$ cat src/rtl/regfile_mp_sb_if.sv
// Register file bus: read ports, write ports, issue and scoreboard status.
// The pipeline drives the master side; the register file is the slave.
interface regfile_mp_sb_if #(
    parameter int XLEN = 32,
    parameter int AW   = 5
);
    logic [AW-1:0]   ra1;
    logic [AW-1:0]   ra2;
    logic [XLEN-1:0] rd1;
    logic [XLEN-1:0] rd2;
    logic            busy1;
    logic            busy2;
    logic            we0;
    logic [AW-1:0]   wa0;
    logic [XLEN-1:0] wd0;
    logic            we1;
    logic [AW-1:0]   wa1;
    logic [XLEN-1:0] wd1;
    logic            iss_valid;
    logic [AW-1:0]   iss_rd;
    logic [AW:0]     pend_cnt;

    modport master (
        output ra1, ra2,
        output we0, wa0, wd0,
        output we1, wa1, wd1,
        output iss_valid, iss_rd,
        input  rd1, rd2,
        input  busy1, busy2,
        input  pend_cnt
    );

    modport slave (
        input  ra1, ra2,
        input  we0, wa0, wd0,
        input  we1, wa1, wd1,
        input  iss_valid, iss_rd,
        output rd1, rd2,
        output busy1, busy2,
        output pend_cnt
    );
endinterface

$ cat src/rtl/regfile_mp_sb.sv
// 2R/2W register file with pending-write scoreboard.
// Port 1 (load writeback) wins over port 0 on an address clash.
module regfile_mp_sb #(
    parameter int XLEN     = 32,
    parameter int N_REG    = 32,
    parameter int AW       = 5,
    parameter int ZERO_REG = 1,
    parameter int BYPASS   = 1
) (
    input logic           clk,
    input logic           reset,
    regfile_mp_sb_if.slave bus
);
    localparam logic [AW:0] NR = (AW+1)'(N_REG);

    // An address is usable if in range and not the hardwired zero reg.
    function automatic logic ok(input logic [AW-1:0] a);
        logic z;
        z = (ZERO_REG != 0) && (a == '0);
        return ({1'b0, a} < NR) && !z;
    endfunction

    logic [XLEN-1:0] regs [N_REG];
    logic [N_REG-1:0] pend;
    logic [N_REG-1:0] pend_n;
    logic [AW:0]      cnt_q;
    logic [AW:0]      cnt_n;

    logic             wv0;
    logic             wv1;
    logic             iv;
    logic [AW-1:0]    ra [2];
    logic [XLEN-1:0]  rd [2];
    logic             bz [2];

    assign wv0 = bus.we0 & ok(bus.wa0);
    assign wv1 = bus.we1 & ok(bus.wa1);
    assign iv  = bus.iss_valid & ok(bus.iss_rd);

    assign ra[0] = bus.ra1;
    assign ra[1] = bus.ra2;

    assign bus.rd1      = rd[0];
    assign bus.rd2      = rd[1];
    assign bus.busy1    = bz[0];
    assign bus.busy2    = bz[1];
    assign bus.pend_cnt = cnt_q;

    // Read ports: stored value or same-cycle forward, busy masking.
    always_comb begin
        for (int p = 0; p < 2; p++) begin
            rd[p] = '0;
            bz[p] = 1'b0;
            if (!reset && ok(ra[p])) begin
                rd[p] = regs[ra[p]];
                bz[p] = pend[ra[p]];
                if (BYPASS != 0) begin
                    if (wv0 && bus.wa0 == ra[p])
                        rd[p] = bus.wd0;
                    if (wv1 && bus.wa1 == ra[p])
                        rd[p] = bus.wd1;
                    if (((wv0 && bus.wa0 == ra[p]) ||
                         (wv1 && bus.wa1 == ra[p])) &&
                        !(iv && bus.iss_rd == ra[p]))
                        bz[p] = 1'b0;
                end
            end
        end
    end

    // Scoreboard next state: issue sets, writeback clears, issue wins.
    always_comb begin
        pend_n = pend;
        cnt_n  = '0;
        for (int r = 0; r < N_REG; r++) begin
            if (iv && bus.iss_rd == AW'(r))
                pend_n[r] = 1'b1;
            else if ((wv0 && bus.wa0 == AW'(r)) ||
                     (wv1 && bus.wa1 == AW'(r)))
                pend_n[r] = 1'b0;
            cnt_n = cnt_n + (AW+1)'(pend_n[r]);
        end
    end

    // Register array write; port 1 overrides port 0 on the same address.
    always_ff @(posedge clk or posedge reset) begin
        if (reset) begin
            for (int r = 0; r < N_REG; r++)
                regs[r] <= '0;
        end else begin
            for (int r = 0; r < N_REG; r++) begin
                if (wv1 && bus.wa1 == AW'(r))
                    regs[r] <= bus.wd1;
                else if (wv0 && bus.wa0 == AW'(r))
                    regs[r] <= bus.wd0;
            end
        end
    end

    // Pending bits and their registered population count.
    always_ff @(posedge clk or posedge reset) begin
        if (reset) begin
            pend  <= '0;
            cnt_q <= '0;
        end else begin
            pend  <= pend_n;
            cnt_q <= cnt_n;
        end
    end
endmodule

$ cat src/flat_wrapper.sv
// flat-port wrapper written by rule: the top's interface ports become plain ports
module regfile_mp_sb_flat 
#(
    parameter int XLEN     = 32,
    parameter int N_REG    = 32,
    parameter int AW       = 5,
    parameter int ZERO_REG = 1,
    parameter int BYPASS   = 1
)
  (clk, reset, bus_ra1, bus_ra2, bus_we0, bus_wa0, bus_wd0, bus_we1, bus_wa1, bus_wd1, bus_iss_valid, bus_iss_rd, bus_rd1, bus_rd2, bus_busy1, bus_busy2, bus_pend_cnt);
  regfile_mp_sb_if #(.XLEN(XLEN), .AW(AW)) bus_i ();
  input logic clk;
  input logic reset;
  input wire logic [$bits(bus_i.ra1)-1:0] bus_ra1;
  input wire logic [$bits(bus_i.ra2)-1:0] bus_ra2;
  input wire logic [$bits(bus_i.we0)-1:0] bus_we0;
  input wire logic [$bits(bus_i.wa0)-1:0] bus_wa0;
  input wire logic [$bits(bus_i.wd0)-1:0] bus_wd0;
  input wire logic [$bits(bus_i.we1)-1:0] bus_we1;
  input wire logic [$bits(bus_i.wa1)-1:0] bus_wa1;
  input wire logic [$bits(bus_i.wd1)-1:0] bus_wd1;
  input wire logic [$bits(bus_i.iss_valid)-1:0] bus_iss_valid;
  input wire logic [$bits(bus_i.iss_rd)-1:0] bus_iss_rd;
  output wire logic [$bits(bus_i.rd1)-1:0] bus_rd1;
  output wire logic [$bits(bus_i.rd2)-1:0] bus_rd2;
  output wire logic [$bits(bus_i.busy1)-1:0] bus_busy1;
  output wire logic [$bits(bus_i.busy2)-1:0] bus_busy2;
  output wire logic [$bits(bus_i.pend_cnt)-1:0] bus_pend_cnt;
  assign bus_i.ra1 = bus_ra1;
  assign bus_i.ra2 = bus_ra2;
  assign bus_i.we0 = bus_we0;
  assign bus_i.wa0 = bus_wa0;
  assign bus_i.wd0 = bus_wd0;
  assign bus_i.we1 = bus_we1;
  assign bus_i.wa1 = bus_wa1;
  assign bus_i.wd1 = bus_wd1;
  assign bus_i.iss_valid = bus_iss_valid;
  assign bus_i.iss_rd = bus_iss_rd;
  assign bus_rd1 = bus_i.rd1;
  assign bus_rd2 = bus_i.rd2;
  assign bus_busy1 = bus_i.busy1;
  assign bus_busy2 = bus_i.busy2;
  assign bus_pend_cnt = bus_i.pend_cnt;
  regfile_mp_sb #(.XLEN(XLEN), .N_REG(N_REG), .AW(AW), .ZERO_REG(ZERO_REG), .BYPASS(BYPASS)) u_core (.clk(clk), .reset(reset), .bus(bus_i));
endmodule
$ cat config.mk
export PLATFORM = ihp-sg13g2
export DESIGN_NAME = regfile_mp_sb_flat
export DESIGN_NICKNAME = d
export VERILOG_FILES = /design/src/rtl/regfile_mp_sb_if.sv /design/src/rtl/regfile_mp_sb.sv /design/src/flat_wrapper.sv
export SDC_FILE = /design/constraint.sdc
export NUM_CORES = 2
export LEC_CHECK = 0
export ABC_AREA = 1
export BUFFER_PORTS_ARGS = -buffer_cell sg13g2_buf_2
export CAP_MARGIN = 40
export CORE_MARGIN = 20
export CORE_UTILIZATION = 60
export DETAILED_ROUTE_END_ITERATION = 8
export GPL_TIMING_DRIVEN = 0
export PLACE_DENSITY = 0.88
export REMOVE_ABC_BUFFERS = 1
export SETUP_SLACK_MARGIN = 0.3
export SLEW_MARGIN = 30
export SYNTH_ARGS = -nofsm -noshare
export SYNTH_HDL_FRONTEND = slang
export SYNTH_SLANG_ARGS = --single-unit
$ cat constraint.sdc
create_clock -name clk -period 25.2 [get_ports clk]
set_input_delay 1.26 -clock clk [delete_from_list [all_inputs] [get_ports clk]]
set_output_delay 1.26 -clock clk [all_outputs]
set_load 0.005 [all_outputs]
==> impl_metrics.json <==
{
  "ant_nets": 0,
  "cts_setup_buffers": 0,
  "grt_pass1_vias": 85400,
  "dp.cells": 11080,
  "vias": 98640,
  "yosys.area.top_type": "dfrbpq_1",
  "setup_viol": 0,
  "syn2layout_area_growth_pct": 10.68,
  "slowest_stage": "buf_1",
  "cp_common_cell": "buf_1",
  "fmax_mhz": 106.6,
  "synthTopCellsByArea": "dfrbpq_1, o21ai_1, a21oi_1",
  "path_delay_family": "buffers and inverters",
  "num_rows": 121,
  "max_stage_delay_ps": 540,
  "gp_congestion": 0.5055,
  "wl_um": 582000,
  "instances_no_fill": 11270,
  "ctsRootBufferMaster": "buf_16",
  "hold_violations": 0,
  "r2r_setup_slack_ps": 22330,
  "drt_iter0_drc": 17940,
  "syn_inst": 10290,
  "path_class": "in -> out",
  "routedWlPerCell_um": 51.64,
  "startpoint_type": "input pin",
  "cts_buffer_depth": 4,
  "coreArea_sq_um": 211400,
  "r2r_cells": 24,
  "final_nets": 11350,
  "track_usage_pct": 28.41,
  "timing.rr.start": "u_core.pend[20]$_DFF_PP0_",
  "power.leakage_nw": 5324,
  "ys_types": 36,
  "postSynthAreaPerCell_sq_um": 12.48,
  "crit_start": "bus_ra1[2]",
  "peakVddDrop_uv": 950.3,
  "powerDensity_nw_per_um2": 40.48,
  "seq_area_sq_um": 50410,
  "port_buffers": 165,
  "postCtsHoldBufs": 0,
  "max_slew_margin_pct": 38.49,
  "die_h_um": 502.7,
  "violations": "DRC, fanout limit",
  "drv_fanout": 1,
  "nWellTaps": 0,
  "worstPathRequired_ps": 23940,
  "cp-end-kind": "output port",
  "overflow": 0,
  "clock_sinks": 1029,
  "period_share_pct": 37.21,
  "num_io_pins": 166,
  "cp.arrival_ps": 8120,
  "p_int_mw": 4.225,
  "fin_util_pct": 67.26,
  "antenna_found_initial": 9,
  "ys_ff_latch": 1029,
  "drt_pass1_iterations": 9,
  "ctsResizeCount": 0,
  "grt_max_degree": 17,
  "rsz0062_at_grt": "no",
  "final_max_slew_viol_count": 0,
  "drt-vias-per-instance": 8.753,
  "yosysWarnings": 1,
  "cts_made_buffers": 178,
  "path_clk_slew_ps": 20,
  "clk_latency_ps": 460,
  "die_area_sq_um": 252800,
  "crit_cells": 20,
  "die_w_um": 502.7,
  "status": "finished, violations left",
  "cp_num_buf_inv": 16,
  "pwr-share-seq_pct": 51.8,
  "syn_area_sq_um": 128500,
  "htree_levels": 5,
  "fillers": 9741,
  "path_cells": "buf_2 > buf_1 > buf_1 > buf_1 > buf_1 > nor2_1 > buf_1 > buf_1 > buf_1 > inv_1 > buf_1 > nor2_1 > buf_1 > a21oi_1 > inv_1 > buf_1 > buf_1 > buf_1 > a221oi_1 > buf_2",
  "start_util_pct": 60.77,
  "drive_above_1_share_pct": 3.784,
  "power_switching_mw": 1.527,
  "clockPowerShare_pct": 27.9,
  "post-route-drc-count": 2,
  "cts_tree": "done",
  "hold_class": "reg -> reg",
  "finClkSkew_ps": 19.17,
  "cp_max_fo": 8,
  "finalCriticalPeriod_ps": 9378,
  "max_cap_viol_count": 0,
  "tightestPinTransition_ps": 1542,
  "yosysTopAreaCellShare_pct": 39.24,
  "cp-endpoint": "bus_rd1[31]",
  "seq_area_frac_synth_pct": 39.24,
  "p_sw_share_pct": 26.53,
  "r2r-end": "u_core.bus.pend_cnt[4]$_DFF_PP0_",
  "fin_setup_tns_ps": 0,
  "dp_hpwl_um": 438200,
  "grt_pass1_wl_um": 784700,
  "multi_input_area_sq_um": 62800,
  "combPwrFrac_pct": 20.3
}
==> routing by layer <==
metal | share of wire, % | wire length, um | global-route usage [%] | vias to the layer above
Metal4 | 26 | 150300 | 17.05 | 4989
Metal3 | 36 | 210700 | 41.24 | 14560
Metal5 | 11 | 61640 | 6.476 | -
Metal2 | 27 | 159300 | 50.70 | 41250
Metal1 | - | - | - | 37840
==> synthesized netlist by cell type (all sizes together) <==
cell and count:
and3 3, inv 1010, nand3b 30, xor2 39, o21ai 2020, a221oi 109
dfrbpq 1029, nor4 39, xnor2 18, nand2b 17, nand2 732, a22oi 83
tielo 1, nand3 591, and2 14, and4 1, nor3 597, nor2 649
or3 2, a21o 69, buf 1266, mux2 9, nor2b 23, nand4 49
a21oi 1891
==> area by class of cell <==
type | count | area share [%]
Tie cell | 1 | 0.005104
Antenna cell | 11 | 0.04210
Timing Repair Buffer | 2054 | 10.71
Inverter | 1010 | 3.905
Clock buffer | 180 | 5.726
Sequential cell | 1029 | 35.45
Multi-Input combinational cell | 6985 | 44.16
==> through the flow <==
stage | power [mW] | area, sq um | setup WS [ps] | hold WS (ps)
global route | 5.864 | 142200 | 16570 | 311.1
CTS | 5.639 | 142100 | 16550 | 302.3
detailed placement | 4.063 | 134000 | 16630 | 292.9
finish | 5.757 | 142200 | 15820 | 299.9
floorplan | 3.847 | 118800 | 1886 | 281.4
global placement | 4.298 | 120300 | -15730 | 291.5
==> flip-flops by register name, summed over array words and instances, names as in the netlist <==
| register | count |
|---|---|
| u_core.bus.pend_cnt | 6 |
| u_core.pend | 31 |
| u_core.regs | 992 |
==> kinds of logic (layout without fill, tap and decap cells) <==
kind of cell	count (synthesis)	count (layout)	synth area share, %
AO/OA/AOI/OAI	4172	4172	30.25
multiplexers	9	9	0.1271
other	1	12	0.005649
XOR/XNOR	57	57	0.6440
AND/OR/NAND/NOR	2747	2747	17.86
flip-flops	1029	1029	39.24
buffers and inverters	2276	3244	11.88
==> cells in the final DEF, fill, tap and decap left out, drive strengths merged <==
master,synthesis,layout
buf,1266,2234
o21ai,2020,2020
a21oi,1891,1891
dfrbpq,1029,1029
inv,1010,1010
nand2,732,732
nor2,649,649
nor3,597,597
nand3,591,591
a221oi,109,109
a22oi,83,83
a21o,69,69
nand4,49,49
nor4,39,39
xor2,39,39
nand3b,30,30
nor2b,23,23
xnor2,18,18
nand2b,17,17
and2,14,14
antennanp,0,11
mux2,9,9
and3,3,3
or3,2,2
and4,1,1
tielo,1,1
==> power by group through the flow <==
stage / clock network [mW] / registers [mW] / logic [mW]
5_1_grt: 1.62 / 3.00 / 1.25
6_report: 1.61 / 2.98 / 1.17
3_3_place_gp: 0 / 3.20 / 1.10
3_5_place_dp: 0 / 2.97 / 1.09
4_1_cts: 1.56 / 2.96 / 1.11
2_1_floorplan: 0 / 3.09 / 0.754
==> worst reg2reg max path, stage delays in order (launching register included) <==
cell and delay (ps):
dfrbpq_1 170, inv_1 50, o21ai_1 190, xnor2_1 210, xor2_1 210, xnor2_1 190
nand2b_1 130, nand3_1 130, nand3_1 80, nand2_2 130, inv_4 50, nand3_1 100
nand3_1 110, inv_2 50, a21oi_2 80, inv_1 70, nand3_1 70, nand3_1 140
nand3_1 100, nand2_2 80, o21ai_1 170, nand2_2 100, nand2_2 60, nand2_2 40
nand2_1 40
==> worst min-delay path by stage <==
stage               slack (ps)                      endpoint                    startpoint  cells after the start
finish                     300   u_core.regs[33]$_DFFE_PP0P_   u_core.regs[33]$_DFFE_PP0P_                      2
global route               310  u_core.regs[290]$_DFFE_PP0P_  u_core.regs[290]$_DFFE_PP0P_                      2
CTS                        300   u_core.regs[77]$_DFFE_PP0P_   u_core.regs[77]$_DFFE_PP0P_                      2
detailed placement         290   u_core.regs[77]$_DFFE_PP0P_   u_core.regs[77]$_DFFE_PP0P_                      2
global placement           290  u_core.regs[175]$_DFFE_PP0P_  u_core.regs[175]$_DFFE_PP0P_                      2
floorplan                  280  u_core.regs[102]$_DFFE_PP0P_  u_core.regs[102]$_DFFE_PP0P_                      2
Note: power is estimated with default switching activity, not from simulation.
